`src/rtl/gray_pkg.sv`:
```
// gray_pkg: shared types for the Gray-code step tracker.
//   state_t : tracker FSM states (no reference / tracking / latched fault)
//   step_t  : classification of a new sample against the reference
package gray_pkg;

   typedef enum logic [1:0] {
      IDLE  = 2'd0,
      TRACK = 2'd1,
      FAULT = 2'd2
   } state_t;

   typedef enum logic [1:0] {
      NONE = 2'd0,
      UP   = 2'd1,
      DN   = 2'd2,
      ERR  = 2'd3
   } step_t;

endpackage

```
`src/rtl/gray_step_tracker_gray2bin.sv`:
```
// gray2bin: combinational Gray-to-binary converter, inverse of bin2gray.
//   g : Gray-coded word (WIDTH)
//   b : binary word, b[i] = XOR of g[WIDTH-1:i]
module gray2bin #(
   parameter int WIDTH = 4
) (
   input  logic [WIDTH-1:0] g,
   output logic [WIDTH-1:0] b
);

   for (genvar i = 0; i < WIDTH; i++) begin : g_bit
      assign b[i] = ^g[WIDTH-1:i];
   end

endmodule

```
`src/rtl/gray_step_tracker.sv`:
```
// gray_step_tracker: samples a Gray-coded position, converts it to binary and
// classifies each sample against the previous one (up / down / none / illegal).
// Keeps a signed position count, a saturating error count, and latches FAULT
// after ERR_LIMIT consecutive illegal jumps.
//   clk, rst_n        : clock, asynchronous active-low reset
//   gray_in, valid_in : Gray sample and its strobe
//   clear             : synchronous clear, wins over valid_in
//   binary_out        : binary of last accepted sample
//   step_up/dn/err    : one-cycle classification pulses
//   position          : signed accumulated steps (wraps)
//   err_count         : total illegal jumps (saturates)
//   locked, fault     : state is TRACK / FAULT
module gray_step_tracker
   import gray_pkg::*;
#(
   parameter int WIDTH     = 4,
   parameter int POS_W     = 16,
   parameter int ERR_W     = 8,
   parameter int ERR_LIMIT = 3
) (
   input  logic             clk,
   input  logic             rst_n,
   input  logic [WIDTH-1:0] gray_in,
   input  logic             valid_in,
   input  logic             clear,
   output logic [WIDTH-1:0] binary_out,
   output logic             step_up,
   output logic             step_dn,
   output logic             step_err,
   output logic [POS_W-1:0] position,
   output logic [ERR_W-1:0] err_count,
   output logic             locked,
   output logic             fault
);

   localparam logic [WIDTH-1:0] D_ONE = WIDTH'(1);
   localparam logic [ERR_W-1:0] LIMIT = ERR_W'(ERR_LIMIT);

   state_t           state_q, state_d;
   logic [WIDTH-1:0] ref_q, ref_d;
   logic [WIDTH-1:0] bin_d;
   logic [POS_W-1:0] pos_d;
   logic [ERR_W-1:0] errc_d;
   logic [ERR_W-1:0] consec_q, consec_d;
   logic             up_d, dn_d, err_d;

   logic [WIDTH-1:0] b_in;
   logic [WIDTH-1:0] delta;
   step_t            cls;

   gray2bin #(.WIDTH(WIDTH)) u_gray2bin (
      .g (gray_in),
      .b (b_in)
   );

   // modular difference makes 15->0 an up step and 0->15 a down step
   assign delta = b_in - ref_q;

   always_comb begin
      if (delta == '0)         cls = NONE;
      else if (delta == D_ONE) cls = UP;
      else if (delta == '1)    cls = DN;
      else                     cls = ERR;
   end

   always_ff @(posedge clk or negedge rst_n) begin
      if (!rst_n) begin
         state_q    <= IDLE;
         ref_q      <= '0;
         binary_out <= '0;
         position   <= '0;
         err_count  <= '0;
         consec_q   <= '0;
         step_up    <= 1'b0;
         step_dn    <= 1'b0;
         step_err   <= 1'b0;
      end else begin
         state_q    <= state_d;
         ref_q      <= ref_d;
         binary_out <= bin_d;
         position   <= pos_d;
         err_count  <= errc_d;
         consec_q   <= consec_d;
         step_up    <= up_d;
         step_dn    <= dn_d;
         step_err   <= err_d;
      end
   end

   always_comb begin
      state_d  = state_q;
      ref_d    = ref_q;
      bin_d    = binary_out;
      pos_d    = position;
      errc_d   = err_count;
      consec_d = consec_q;
      up_d     = 1'b0;
      dn_d     = 1'b0;
      err_d    = 1'b0;

      if (clear) begin
         state_d  = IDLE;
         ref_d    = '0;
         bin_d    = '0;
         pos_d    = '0;
         errc_d   = '0;
         consec_d = '0;
      end else if (valid_in) begin
         unique case (state_q)
            IDLE: begin
               ref_d   = b_in;
               bin_d   = b_in;
               state_d = TRACK;
            end
            TRACK: begin
               // resync to the new sample even on an illegal jump
               ref_d = b_in;
               bin_d = b_in;
               unique case (cls)
                  NONE: ;
                  UP: begin
                     up_d     = 1'b1;
                     pos_d    = position + POS_W'(1);
                     consec_d = '0;
                  end
                  DN: begin
                     dn_d     = 1'b1;
                     pos_d    = position - POS_W'(1);
                     consec_d = '0;
                  end
                  ERR: begin
                     err_d    = 1'b1;
                     consec_d = consec_q + ERR_W'(1);
                     if (err_count != '1) errc_d = err_count + ERR_W'(1);
                     if (consec_d >= LIMIT) state_d = FAULT;
                  end
                  default: ;
               endcase
            end
            FAULT: ;
            default: state_d = IDLE;
         endcase
      end
   end

   // decoded from the state register only, so no input-to-output path
   assign locked = (state_q == TRACK);
   assign fault  = (state_q == FAULT);

endmodule

```
`config.mk`:
```
export PLATFORM = ihp-sg13g2
export DESIGN_NAME = gray_step_tracker
export DESIGN_NICKNAME = d
export VERILOG_FILES = /design/src/rtl/gray_pkg.sv /design/src/rtl/gray_step_tracker_gray2bin.sv /design/src/rtl/gray_step_tracker.sv
export SDC_FILE = /design/constraint.sdc
export NUM_CORES = 1
export LEC_CHECK = 0
export ABC_CLOCK_PERIOD_IN_PS = 5100
export CORE_ASPECT_RATIO = 1.4
export CORE_MARGIN = 20
export CORE_UTILIZATION = 34
export DETAILED_ROUTE_END_ITERATION = 12
export DONT_BUFFER_PORTS = 1
export PLACE_DENSITY = 0.55
export SETUP_SLACK_MARGIN = 0.4
export SLEW_MARGIN = 20
export SYNTH_ARGS = -nofsm -noshare
export SYNTH_HDL_FRONTEND = slang
export SYNTH_SLANG_ARGS = --single-unit
```
`constraint.sdc`:
```
create_clock -name clk -period 5.1 [get_ports clk]
set_input_delay 1.275 -clock clk [delete_from_list [all_inputs] [get_ports clk]]
set_output_delay 1.275 -clock clk [all_outputs]
set_load 0.01 [all_outputs]
```
==> PnR_summary.wiki, run 1 <==
{| class="wikitable"
! Metric !! Value
|-
| Status || finished clean
|-
| Total half-perimeter wirelength after legalization and detailed placement || approximately 7500 um
|-
| Via count || 2,565
|-
| Seq pwr share || 59.3%
|-
| CTS tree || done
|-
| Final WS setup || 1.61 ns
|-
| Final Net Count || 371
|-
| Starting density of the core || 35.4%
|-
| Kind of start point of the critical path || input port
|-
| GRT Overall Usage || 5.65%
|-
| Hold Vio Cnt, Final || 0
|-
| P_int || a little over 600 uW
|-
| Total of warnings raised by yosys || 1
|-
| Max-capacitance violation count || 0
|-
| Global-route wire length before repair || ~16,000 um
|-
| Area growth from synthesis to final layout || 4.34%
|-
| DR WL Metal3 || 4240 um
|-
| Number of detailed-route iterations in the first pass || 4
|-
| Register area share after synthesis || 39.1%
|-
| Violation count after the first detailed-routing iteration || 231
|-
| Metal2 Wirelength || between 5000 and 6000 um
|-
| Total of cells resized after clock tree synthesis || 0
|-
| Number of H-tree branching levels || 3
|-
| Routed length per placed instance || 28.0 um
|-
| Arr. time, crit path || 3.53 ns
|-
| Setup Fix Bufs, Post-CTS || 0
|-
| Final design utilization || 37.0%
|-
| Share of the cycle needed by the critical path after routing || 68.4%
|-
| Crit-path max cell delay || 0.43 ns
|-
| Share of the synthesized area in compound gates (AO/OA/AOI/OAI) || 13.3%
|-
| Bufs on Longest Clock Path || 2
|-
| Achievable clock frequency || roughly 0.29 GHz
|-
| Clock network power share || 29.2%
|-
| Avg Inst Size Synth || 14.6 um2
|-
| Distinct cells, synth || 32
|-
| Number of cells produced by synthesis || 352
|-
| Mux cell area share after synthesis || under 10%
|-
| Metal4 WL post-DR || 300 um
|-
| Number of top-level pins || 41
|-
| Skew final || between 0.001 and 0.0015 ns
|-
| Sw Ratio || 20.0%
|-
| Share of post-route cells with drive strength above 1 || 4.08%
|-
| Relative contribution of combinational cells to total power || 11.5%
|-
| Weighted congestion at the end of routability-driven global placement || 0.470
|-
| Net count after synthesis || 360
|-
| Most frequent cells in the layout || sg13g2_dfrbpq_1 (41), sg13g2_inv_1 (32), sg13g2_nand3_1 (27)
|-
| Total power density per cell area || around 140 nW/um2
|-
| Clock transition at the registers of the reported paths || around 0.03 ns
|-
| Number of buffers inserted during clock tree synthesis || 9
|-
| Die width || 144 um
|-
| Setup-failing EPs final || 0
|-
| Clock root buffer master || sg13g2_buf_8
|-
| Sequence of cells on the critical path || xor2_1 -> xor2_1 -> o21ai_1 -> and3_1 -> a221oi_1 -> nand3_1 -> nand2_2 -> buf_1 -> buf_1 -> a22oi_1 -> o21ai_1
|-
| Data required time of the critical path || approximately 5 ns
|-
| Critical Path Slowest Stage Cell || sg13g2_a221oi_1
|-
| Post-DR vias/cell || 6.97
|-
| PortBufs || 0
|-
| Critical path class || in2reg
|-
| Remaining DRCs || 0
|-
| Number of max-slew violations in the final report || 0
|-
| Remaining antenna violation count after routing || 0
|-
| Post-synthesis xor/xnor area fraction || 3.95%
|-
| Maximum number of pins on one net before global-route repair || 42
|-
| Die height || 185 um
|-
| Cell area after synthesis || 5140 um2
|-
| Setup repair after global routing missed its margin || false
|-
| Dpl cell area || 5110 um2
|-
| Combinational family with the most area after synthesis || simple AND/OR/NAND/NOR gates
|-
| Clock network latency to the later pin of the worst-skew pair || 0.18 ns
|-
| Hold crit path type || reg2reg
|-
| Final global-route overflow total || 0
|-
| Worst slack after detailed placement || 1.41 ns
|-
| Seq cells post-synth || 41
|-
| Final critical delay including setup and external delays || 3.49 ns
|-
| Core area || 14,500 um2
|-
| Via count of the first global-routing pass || 2,491
|-
| Remaining max-slew budget at the tightest pin || 79.9%
|-
| # clock sinks || 41
|-
| Setup_tns || 0 ns
|-
| Most common library cell in the layout ignoring fill and taps || sg13g2_dfrbpq_1
|-
| Post-synthesis share of cell area spent on and, or, nand and nor gates || 31.8%
|-
| Layout Cell Area excl Fill || 5360 um2
|-
| Detailed Route WL || 10,300 um
|-
| Worst IR Drop VDD || between 0.0008 and 0.0009 V
|-
| N_diodes || 0
|-
| Inserted tap cell count || 0
|-
| Post-CTS Hold Fix Bufs || 0
|-
| Placement Rows || 37
|-
| Die Footprint || 26,700 um2
|-
| Leakage power || 0.584 uW
|-
| Biggest fanout along the worst timing path || 13
|-
| CP endpoint kind || flop
|-
| Antenna violations before repair || 0
|-
| Slew at the pin with the worst max-slew slack || just over 0.5 ns
|-
| Net load switching power || 156 uW
|-
| Number of max-fanout violations in the final report || 0
|}
per-stage QoR:
step                total power, uW  instances  hold WS (ns)
floorplan                       536        352         0.279
global placement                553        352         0.296
detailed placement              555        352         0.304
CTS                             783        368         0.312
global route                    809        368         0.330
finish                          778        368         0.307
cell type report:
class                   count  area (um2)
clock inverters             7        38.1
flip-flops and latches     41        2010
clock buffers               9         212
repair buffers             16         116
multi-input cells         270        2850
fillers                   961        9140
inverters                  25         136
Yosys cell counts, drive strengths merged:
library cell  instances  area share, %
nand2                23            3.3
or3                   8            2.0
dfrbpq               41             39
and3                  9            2.2
nor2                 24            3.5
and4                  4            1.1
nor3                 18            3.3
inv                  25            2.6
a21o                  6            1.5
a22oi                 7            1.5
nand3b                7            1.7
nor2b                15            2.6
nand2b                9            1.6
xor2                  3           0.85
xnor2                11            3.1
mux2                 18            6.4
nand4                 5            1.1
a221oi                6            1.7
or4                   5            1.4
or2                   3           0.53
buf                  16            2.8
o21ai                25            4.4
nor4                  4           0.85
nand3                27            4.8
a21oi                23            4.3
and2                 10            1.8
power groups by stage:
stage / logic [uW] / clock network (uW) / registers (uW)
floorplan: 73.4 / 0 / 463
global placement: 88.0 / 0 / 465
detailed placement: 89.2 / 0 / 465
CTS: 89.6 / 232 / 461
global route: 99.9 / 247 / 463
finish: 89.2 / 227 / 461
worst max-delay path, delay by kind of cell:
| kind | cells | cell delay (ns) |
|---|---|---|
| AO/OA/AOI/OAI | 4 | 0.75 |
| AND/OR/NAND/NOR | 3 | 0.60 |
| XOR/XNOR | 2 | 0.53 |
| buffers and inverters | 2 | 0.39 |
final timing paths:
path	startpoint	endpoint	slack, ns	depth (start not counted)
min in group asynchronous	rst_n	position[2]$_DFFE_PN0P_	1.20	0
worst max-delay path	gray_in[3]	position[5]$_DFFE_PN0P_	1.61	11
worst min register to register	consec_q[5]$_DFFE_PN0P_	consec_q[5]$_DFFE_PN0P_	0.31	2
max in group asynchronous	rst_n	ref_q[1]$_DFFE_PN0P_	3.86	0
worst max register to register	ref_q[0]$_DFFE_PN0P_	position[5]$_DFFE_PN0P_	2.54	12
worst min-delay path	consec_q[5]$_DFFE_PN0P_	consec_q[5]$_DFFE_PN0P_	0.31	2
logic make-up (layout without fill, tap and decap cells):
kind of cell    count (synthesis)  in the layout
buf+inv                        41             57
xor+xnor                       14             14
mux                            18             18
compound gates                 67             67
simple gates                  171            171
flops                          41             41
sequential cells by signal, summed over array words and instances (netlist names):
signal and cells:
consec_q 8, err_count 8, position 16, ref_q 4, state_q 2, step_dn 1, step_err 1, step_up 1
per-layer routing:
layer / vias to the layer above / part of all wire [%] / global-route usage (%)
Metal3: 62 / 41 / 8.08
Metal2: 1198 / 56 / 15.3
Metal5: - / 0 / 0
Metal1: 1305 / - / -
Metal4: 0 / 2.9 / 0
No activity file was read; power rests on OpenSTA's default activity.
==> run 2: changes to the inputs <==
ABC_CLOCK_PERIOD_IN_PS = 3210   (was 5100)
clock period = 3.21 ns   (was 5.1 ns; I/O delays follow)
==> run 2 against run 1 <==
Effect of this change: power grew 59%; critical path type unchanged; combinational power grew 64%; final cell count grew 1.9%; die area is the same; first-iteration DRC count shrank 20%; design area grew 1.2%; sequential power grew 59%; register-to-register slack lost 1.5 ns; routed wire length grew 1.7%; via count shrank 1.1%; global-route usage shrank 0.088 points.
==> PnR_summary.wiki, run 2 (synthesized netlist as in run 1, its figures left out) <==
{| class="wikitable"
! Metric !! Value
|-
| Status || finished clean
|-
| Final WS setup || 0.593 ns (-1.02 ns)
|-
| Via count || 2,537 (-1.1%)
|-
| Placement Rows || 37 (unchanged)
|-
| Clock transition at the registers of the reported paths || 0.03 ns (about the same)
|-
| FF-to-FF setup slack || 1.00 ns (-1.54 ns)
|-
| Number of max-fanout violations in the final report || 0 (unchanged)
|-
| Share of the cycle needed by the critical path after routing || 81.5%
|-
| Routed length per placed instance || 27.9 um (-0.18%)
|-
| Remaining max-slew budget at the tightest pin || 85.5% (+5.6 points)
|-
| Maximum number of pins on one net before global-route repair || 42 (unchanged)
|-
| Number of top-level pins || 41 (unchanged)
|-
| Remaining DRCs || 0 (unchanged)
|-
| Largest Register || position
|-
| Reg-to-Reg Start || ref_q[0]$_DFFE_PN0P_
|-
| Max reg flops || 16 (unchanged)
|-
| Clock network latency to the later pin of the worst-skew pair || 0.18 ns (about the same)
|-
| Biggest fanout along the worst timing path || 13 (unchanged)
|-
| Core area || 14,500 um2 (unchanged)
|-
| Bufs on Longest Clock Path || 2 (unchanged)
|-
| Setup-failing EPs final || 0 (unchanged)
|-
| Area taken by flip-flops and latches || 2010 um2 (unchanged)
|-
| Most common library cell in the layout ignoring fill and taps || sg13g2_dfrbpq_1
|-
| Starting density of the core || 35.4% (unchanged)
|-
| Critical path class || in2reg
|-
| Skew final || 0.00456 ns (+0.00311 ns)
|-
| Final global-route overflow total || 0 (unchanged)
|-
| Detailed Route WL || 10,500 um (+1.7%)
|-
| Metal4 WL post-DR || 381 um (+27%)
|-
| Die Footprint || 26,700 um2 (unchanged)
|-
| Number of detailed-route iterations in the first pass || 4 (unchanged)
|-
| Area growth from synthesis to final layout || 5.61%
|-
| Register-to-Register Path Depth || 11 (-1)
|-
| CP endpoint kind || flop
|-
| Setup repair after global routing missed its margin || false
|-
| Worst slack after detailed placement || 0.366 ns (-1.05 ns)
|-
| Metal2 Wirelength || 6020 um (+4.5%)
|-
| Global-route wire length before repair || 16,400 um (-0.26%)
|-
| Arr. time, crit path || 2.67 ns (-0.86 ns)
|-
| Antenna violations before repair || 0 (unchanged)
|-
| Number of buffers inserted during clock tree synthesis || 9 (unchanged)
|-
| # clock sinks || 41 (unchanged)
|-
| Hold crit path type || reg2reg
|-
| Biggest regs || position x16, consec_q x8, err_count x8
|-
| Remaining antenna violation count after routing || 0 (unchanged)
|-
| Leakage power || 0.582 uW (-0.37%)
|-
| Setup crit start || gray_in[3]
|-
| Clock root buffer master || sg13g2_buf_8
|-
| Setup_tns || 0 ns (unchanged)
|-
| GRT Overall Usage || 5.56% (-0.088 points)
|-
| Violation count after the first detailed-routing iteration || 184 (-20%)
|-
| Share of post-route cells with drive strength above 1 || 4.80% (+0.72 points)
|-
| Total power density per cell area || 228 nW/um2 (+58%)
|-
| Final design utilization || 37.4% (+0.45 points)
|-
| CTS tree || done
|-
| Post-CTS Hold Fix Bufs || 0 (unchanged)
|-
| DR WL Metal3 || 4070 um (-3.9%)
|-
| Inserted tap cell count || 0 (unchanged)
|-
| Post-DR vias/cell || 6.77 (-2.9%)
|-
| Die width || 144 um (unchanged)
|-
| Worst IR Drop VDD || 0.00205 V (+130%)
|-
| Weighted congestion at the end of routability-driven global placement || 0.476 (+1.2%)
|-
| Number of fill cells in the layout || 954 (-0.73%)
|-
| N_diodes || 0 (unchanged)
|-
| Final Net Count || 378 (+1.9%)
|-
| Worst setup endpoint || position[11]$_DFFE_PN0P_
|-
| Most frequent cells in the layout || sg13g2_dfrbpq_1 (41), sg13g2_inv_1 (32), sg13g2_nand3_1 (27)
|-
| PortBufs || 0 (unchanged)
|-
| Number of H-tree branching levels || 3 (unchanged)
|-
| Die height || 185 um (unchanged)
|-
| Slew at the pin with the worst max-slew slack || 0.364 ns (-0.140 ns)
|-
| Number of max-slew violations in the final report || 0 (unchanged)
|-
| Hold Vio Cnt, Final || 0 (unchanged)
|-
| Final critical delay including setup and external delays || 2.62 ns
|-
| Combined area of the multi-input logic cells || 2860 um2 (+0.38%)
|-
| Total half-perimeter wirelength after legalization and detailed placement || 7710 um (+2.8%)
|-
| Reg-to-reg endpoint || position[11]$_DFFE_PN0P_
|-
| Data required time of the critical path || 3.26 ns (-1.89 ns)
|-
| Achievable clock frequency || about 0.38 GHz
|-
| Kind of start point of the critical path || input port
|-
| Via count of the first global-routing pass || 2,467 (-0.96%)
|-
| Max-capacitance violation count || 0 (unchanged)
|}
==> run 2: changes by cell type in the layout (fill, tap and decap cells not counted) <==
cell / change
sg13g2_nor4_2: +1
sg13g2_buf_1: +5
sg13g2_nor4_1: -1
sg13g2_buf_2: +2
==> run 2: how the worst min path moves through the flow <==
stage	slack (ns)	from	cells past startpoint	end
global placement	0.30	consec_q[5]$_DFFE_PN0P_	2	consec_q[5]$_DFFE_PN0P_
finish	0.30	consec_q[5]$_DFFE_PN0P_	2	consec_q[5]$_DFFE_PN0P_
detailed placement	0.29	consec_q[5]$_DFFE_PN0P_	2	consec_q[5]$_DFFE_PN0P_
global route	0.31	consec_q[5]$_DFFE_PN0P_	2	consec_q[5]$_DFFE_PN0P_
floorplan	0.28	consec_q[5]$_DFFE_PN0P_	2	consec_q[5]$_DFFE_PN0P_
CTS	0.30	consec_q[5]$_DFFE_PN0P_	2	consec_q[5]$_DFFE_PN0P_
==> run 2: power breakdown <==
part           switching (uW)  internal (uW)
logic                    84.7           61.7
clock network             147            212
registers                17.4            716
total                     249            990
==> run 2: cell type report <==
type / count / area share [%]
clock buffer: 9 / 3.91
timing repair buffer: 23 / 3.14
clock inverter: 7 / 0.702
inverter: 25 / 2.51
multi-input combinational: 270 / 52.7
sequential: 41 / 37.0
==> run 2: stage by stage <==
step           hold slack, ns  cells  power (uW)  area, um2
6_report                0.304    375        1240       5430
5_1_grt                 0.312    375        1290       5430
4_1_cts                 0.304    372        1250       5390
3_5_place_dp            0.294    356         882       5140
3_3_place_gp            0.296    356         881       5140
2_1_floorplan           0.279    352         852       5140
==> run 2: routing by layer <==
metal / global-route usage [%] / share of wire, % / up-vias
Metal1: - / - / 1316
Metal2: 15.4 / 57 / 1164
Metal3: 7.63 / 39 / 57
Metal4: 0.0345 / 3.6 / 0
Metal5: 0 / 0 / -
==> run 2: critical path, cell delays in order <==
cell and delay (ns):
sg13g2_xor2_1 0.15, sg13g2_xnor2_1 0.24, sg13g2_a21oi_2 0.14, sg13g2_xnor2_1 0.12
sg13g2_a221oi_1 0.32, sg13g2_nor2_2 0.18, sg13g2_o21ai_1 0.26, sg13g2_buf_1 0.24
sg13g2_a22oi_1 0.12, sg13g2_o21ai_1 0.09
==> run 2: repair_timing <==
| item | in CTS | in global routing |
|---|---|---|
| gates resized for setup | 0 | 1 |
| setup buffers | 0 | 3 |
| endpoints found under the setup margin | 0 | 5 |
==> run 3: changes to the inputs <==
ABC_AREA = 1   (was not set)
ABC_CLOCK_PERIOD_IN_PS = 2700   (was 3210)
PLACE_DENSITY = 0.56   (was 0.55)
clock period = 2.7 ns   (was 3.21 ns; I/O delays follow)
==> run 3 against run 2 <==
Effect of this change: first-iteration DRC count fell by 15%; largest power group unchanged; clock-buffer cell count stayed put; design area shrank 0.20%; non-clock buffer count grew 46; sequential power is 32% higher; die area fell by 6.8%; area after synthesis is 9.0% lower; sequential cell count did not move; sequential share of layout area is 0.074 points higher; global-route usage shrank 0.34 points; clock power decreased by 22%; setup slack worse by 0.51 ns.
==> PnR_summary.wiki, run 3 <==
{| class="wikitable"
! Metric !! Value
|-
| Status || finished clean
|-
| Final WS setup || 0.0857 ns (-0.507 ns)
|-
| Clock transition at the registers of the reported paths || 0.04 ns (about the same)
|-
| Cell area after synthesis || 4680 um2 (-9.0%)
|-
| Setup-failing EPs final || 0 (unchanged)
|-
| Starting density of the core || 34.8% (-0.67 points)
|-
| Most common library cell in the layout ignoring fill and taps || sg13g2_buf_1
|-
| Post-CTS Hold Fix Bufs || 0 (unchanged)
|-
| Bufs on Longest Clock Path || 2 (unchanged)
|-
| Dpl cell area || 4940 um2 (-3.9%)
|-
| Net count after synthesis || 362 (+0.56%)
|-
| Achievable clock frequency || around 0.38 GHz
|-
| FF-to-FF setup slack || 0.45 ns (-0.55 ns)
|-
| Remaining max-slew budget at the tightest pin || 88.4% (+2.9 points)
|-
| # clock sinks || 41 (unchanged)
|-
| Data required time of the critical path || 2.81 ns (-0.45 ns)
|-
| Fin cells || 433 (+15%)
|-
| Biggest regs || position x16, consec_q x8, err_count x8
|-
| Biggest fanout along the worst timing path || 5 (-8)
|-
| Die height || 179 um (-3.6%)
|-
| Global-route wire length before repair || 14,400 um (-12%)
|-
| DR WL Metal3 || 3650 um (-10%)
|-
| Final global-route overflow total || 0 (unchanged)
|-
| Violation count after the first detailed-routing iteration || 157 (-15%)
|-
| Core area || 13,500 um2 (-7.2%)
|-
| Share of post-route cells with drive strength above 1 || 16.2% (+11 points)
|-
| Number of cells in the design after placement || 389 (+9.3%)
|-
| CP endpoint kind || flop
|-
| Largest Register || position
|-
| Avg Inst Size Synth || 13.2 um2 (-9.5%)
|-
| Max reg flops || 16 (unchanged)
|-
| Total half-perimeter wirelength after legalization and detailed placement || 6680 um (-13%)
|-
| Post-DR vias/cell || 5.35 (-21%)
|-
| Flip-flop cell with the highest count after synthesis || sg13g2_dfrbpq_1
|-
| CTS tree || done
|-
| Die Footprint || 24,900 um2 (-6.8%)
|-
| Hold crit path type || reg2reg
|-
| Setup repair after global routing missed its margin || true
|-
| Leakage power || 0.517 uW (-11%)
|-
| Placement Rows || 36 (-2.7%)
|-
| Critical path class || in2reg
|-
| Skew final || 0.00877 ns (+0.00421 ns)
|-
| Total power density per cell area || 299 nW/um2 (+31%)
|-
| Number of max-slew violations in the final report || 0 (unchanged)
|-
| PortBufs || 0 (unchanged)
|-
| Max-capacitance violation count || 0 (unchanged)
|-
| Arr. time, crit path || 2.72 ns (+0.05 ns)
|-
| Distinct cells, synth || 25 (-22%)
|-
| Hold Vio Cnt, Final || 0 (unchanged)
|-
| N_diodes || 0 (unchanged)
|-
| Via count of the first global-routing pass || 2,252 (-8.7%)
|-
| Area share of the largest cell type after synthesis || 42.9% (+3.8 points)
|-
| Layout Cell Area excl Fill || 5420 um2 (-0.20%)
|-
| Via count || 2,316 (-8.7%)
|-
| Total of warnings raised by yosys || 1 (unchanged)
|-
| Metal2 Wirelength || 5260 um (-13%)
|-
| Number of top-level pins || 41 (unchanged)
|-
| Final critical delay including setup and external delays || 2.61 ns
|-
| Area growth from synthesis to final layout || 15.8%
|-
| Most frequent cells in the layout || sg13g2_buf_1 (60), sg13g2_inv_1 (56), sg13g2_nor2_1 (49)
|-
| Detailed Route WL || 9150 um (-13%)
|-
| Number of max-fanout violations in the final report || 0 (unchanged)
|-
| Most area-consuming cells after synthesis || sg13g2_dfrbpq_1 (43%), sg13g2_nor2_1 (8.5%), sg13g2_o21ai_1 (8.5%)
|-
| Number of buffers inserted during clock tree synthesis || 9 (unchanged)
|-
| Slew at the pin with the worst max-slew slack || 0.290 ns (-0.0739 ns)
|-
| Inserted tap cell count || 0 (unchanged)
|-
| Number of cells produced by synthesis || 354 (+0.57%)
|-
| Weighted congestion at the end of routability-driven global placement || 0.518 (+8.8%)
|-
| Register area share after synthesis || 42.9% (+3.8 points)
|-
| Die width || 139 um (-3.3%)
|-
| Seq cells post-synth || 41 (unchanged)
|-
| Maximum number of pins on one net before global-route repair || 42 (unchanged)
|-
| Number of H-tree branching levels || 3 (unchanged)
|-
| Final Net Count || 436 (+15%)
|-
| Worst Hold Margin || 0.313 ns (+0.00887 ns)
|-
| Clock root buffer master || sg13g2_buf_4
|-
| Metal4 WL post-DR || 244 um (-36%)
|-
| Remaining DRCs || 0 (unchanged)
|-
| Worst IR Drop VDD || 0.00264 V (+29%)
|-
| Antenna violations before repair || 0 (unchanged)
|-
| Post-synthesis cell type with the largest combined area || sg13g2_dfrbpq_1
|-
| Share of the cycle needed by the critical path after routing || 96.8%
|-
| List of most frequent post-synthesis cells || sg13g2_inv_1 (55), sg13g2_nor2_1 (55), sg13g2_nand2_1 (45)
|-
| Kind of start point of the critical path || input port
|-
| Number of detailed-route iterations in the first pass || 4 (unchanged)
|-
| Remaining antenna violation count after routing || 0 (unchanged)
|-
| Routed length per placed instance || 21.1 um (-24%)
|-
| Clock network latency to the later pin of the worst-skew pair || 0.24 ns (+0.06 ns)
|-
| GRT Overall Usage || 5.22% (-0.34 points)
|-
| Worst slack after detailed placement || -0.120 ns (-0.486 ns)
|}
run 3: cell types whose count changed after synthesis, moves of 8 or more:
| cell | previous run | this run |
|---|---|---|
| sg13g2_nand2b_1 | 9 | 0 |
| sg13g2_nand2_2 | 1 | 16 |
| sg13g2_or3_1 | 8 | 0 |
| sg13g2_nor2b_1 | 15 | 5 |
| sg13g2_mux2_1 | 18 | 0 |
| sg13g2_a21oi_1 | 21 | 13 |
| sg13g2_nor2_1 | 22 | 55 |
| sg13g2_o21ai_1 | 25 | 44 |
| sg13g2_and3_1 | 9 | 1 |
| sg13g2_inv_1 | 25 | 55 |
| sg13g2_nand2_1 | 22 | 45 |
run 3: cell type report:
type	count	area, um2
clock buffer	9	131
clock inverter	7	38.1
fill	881	8040
sequential	41	2010
multi-input combinational	251	2390
timing repair buffer	69	523
inverter	56	328
run 3: worst paths after layout:
path / from / endpoint / cells after the start
setup reg to reg: ref_q[1]$_DFFE_PN0P_ / position[5]$_DFFE_PN0P_ / 24
hold / removal: consec_q[7]$_DFFE_PN0P_ / consec_q[7]$_DFFE_PN0P_ / 2
max in group asynchronous: rst_n / step_dn$_DFF_PN0_ / 0
hold reg to reg: consec_q[7]$_DFFE_PN0P_ / consec_q[7]$_DFFE_PN0P_ / 2
min in group asynchronous: rst_n / position[12]$_DFFE_PN0P_ / 0
setup / recovery: gray_in[3] / position[5]$_DFFE_PN0P_ / 26
run 3: metrics by stage:
stage	power [uW]	TNS (ns)	utilization, %
final	1620	0	40.3
after global routing	1720	-0.756	40.3
after CTS	1620	0	39.0
after detailed placement	1330	-0.433	36.7
after global placement	1320	-0.248	36.7
after floorplan	1240	-0.237	-
run 3: kinds of logic after synthesis:
group,synth area share [%]
compound gates,11.6
xor+xnor,6.20
buf+inv,8.57
flops,42.9
simple gates,30.7
run 3: worst max-delay path: stages:
cell            delay, ns
sg13g2_xor2_1        0.12
sg13g2_nand2_2       0.08
sg13g2_nand3_1       0.06
sg13g2_nand3_1       0.10
sg13g2_xnor2_1       0.13
sg13g2_nor2_1        0.08
sg13g2_nor2b_2       0.13
sg13g2_nand2_2       0.13
sg13g2_xnor2_1       0.14
sg13g2_nand2_2       0.05
sg13g2_nand2_2       0.05
sg13g2_nand2_2       0.04
sg13g2_nand3_1       0.10
sg13g2_buf_1         0.09
sg13g2_buf_1         0.06
sg13g2_buf_1         0.07
sg13g2_buf_1         0.07
sg13g2_buf_1         0.06
sg13g2_buf_1         0.06
sg13g2_buf_1         0.06
sg13g2_buf_1         0.06
sg13g2_buf_1         0.06
sg13g2_and2_1        0.08
sg13g2_a21oi_2       0.06
sg13g2_o21ai_1       0.05
sg13g2_o21ai_1       0.04
run 3: what timing repair did:
item                                    4_1_cts  5_1_grt
pin swaps                                     3        6
endpoints found under the setup margin        9       21
resized for setup                            10       19
hold endpoints to repair                      0        0
setup buffers                                15       13
run 3: routing by layer:
layer   part of all wire [%]  vias to the layer above  global-route usage [%]
Metal5                     0                        -                       0
Metal4                   2.7                        0                       0
Metal3                    40                       38                    7.33
Metal2                    57                      966                    14.6
Metal1                     -                     1312                       -
run 3: power breakdown:
part | internal (uW) | total, uW | switching, uW
Combinational | 142 | 372 | 231
Sequential | 915 | 966 | 50.9
Clock | 130 | 281 | 151
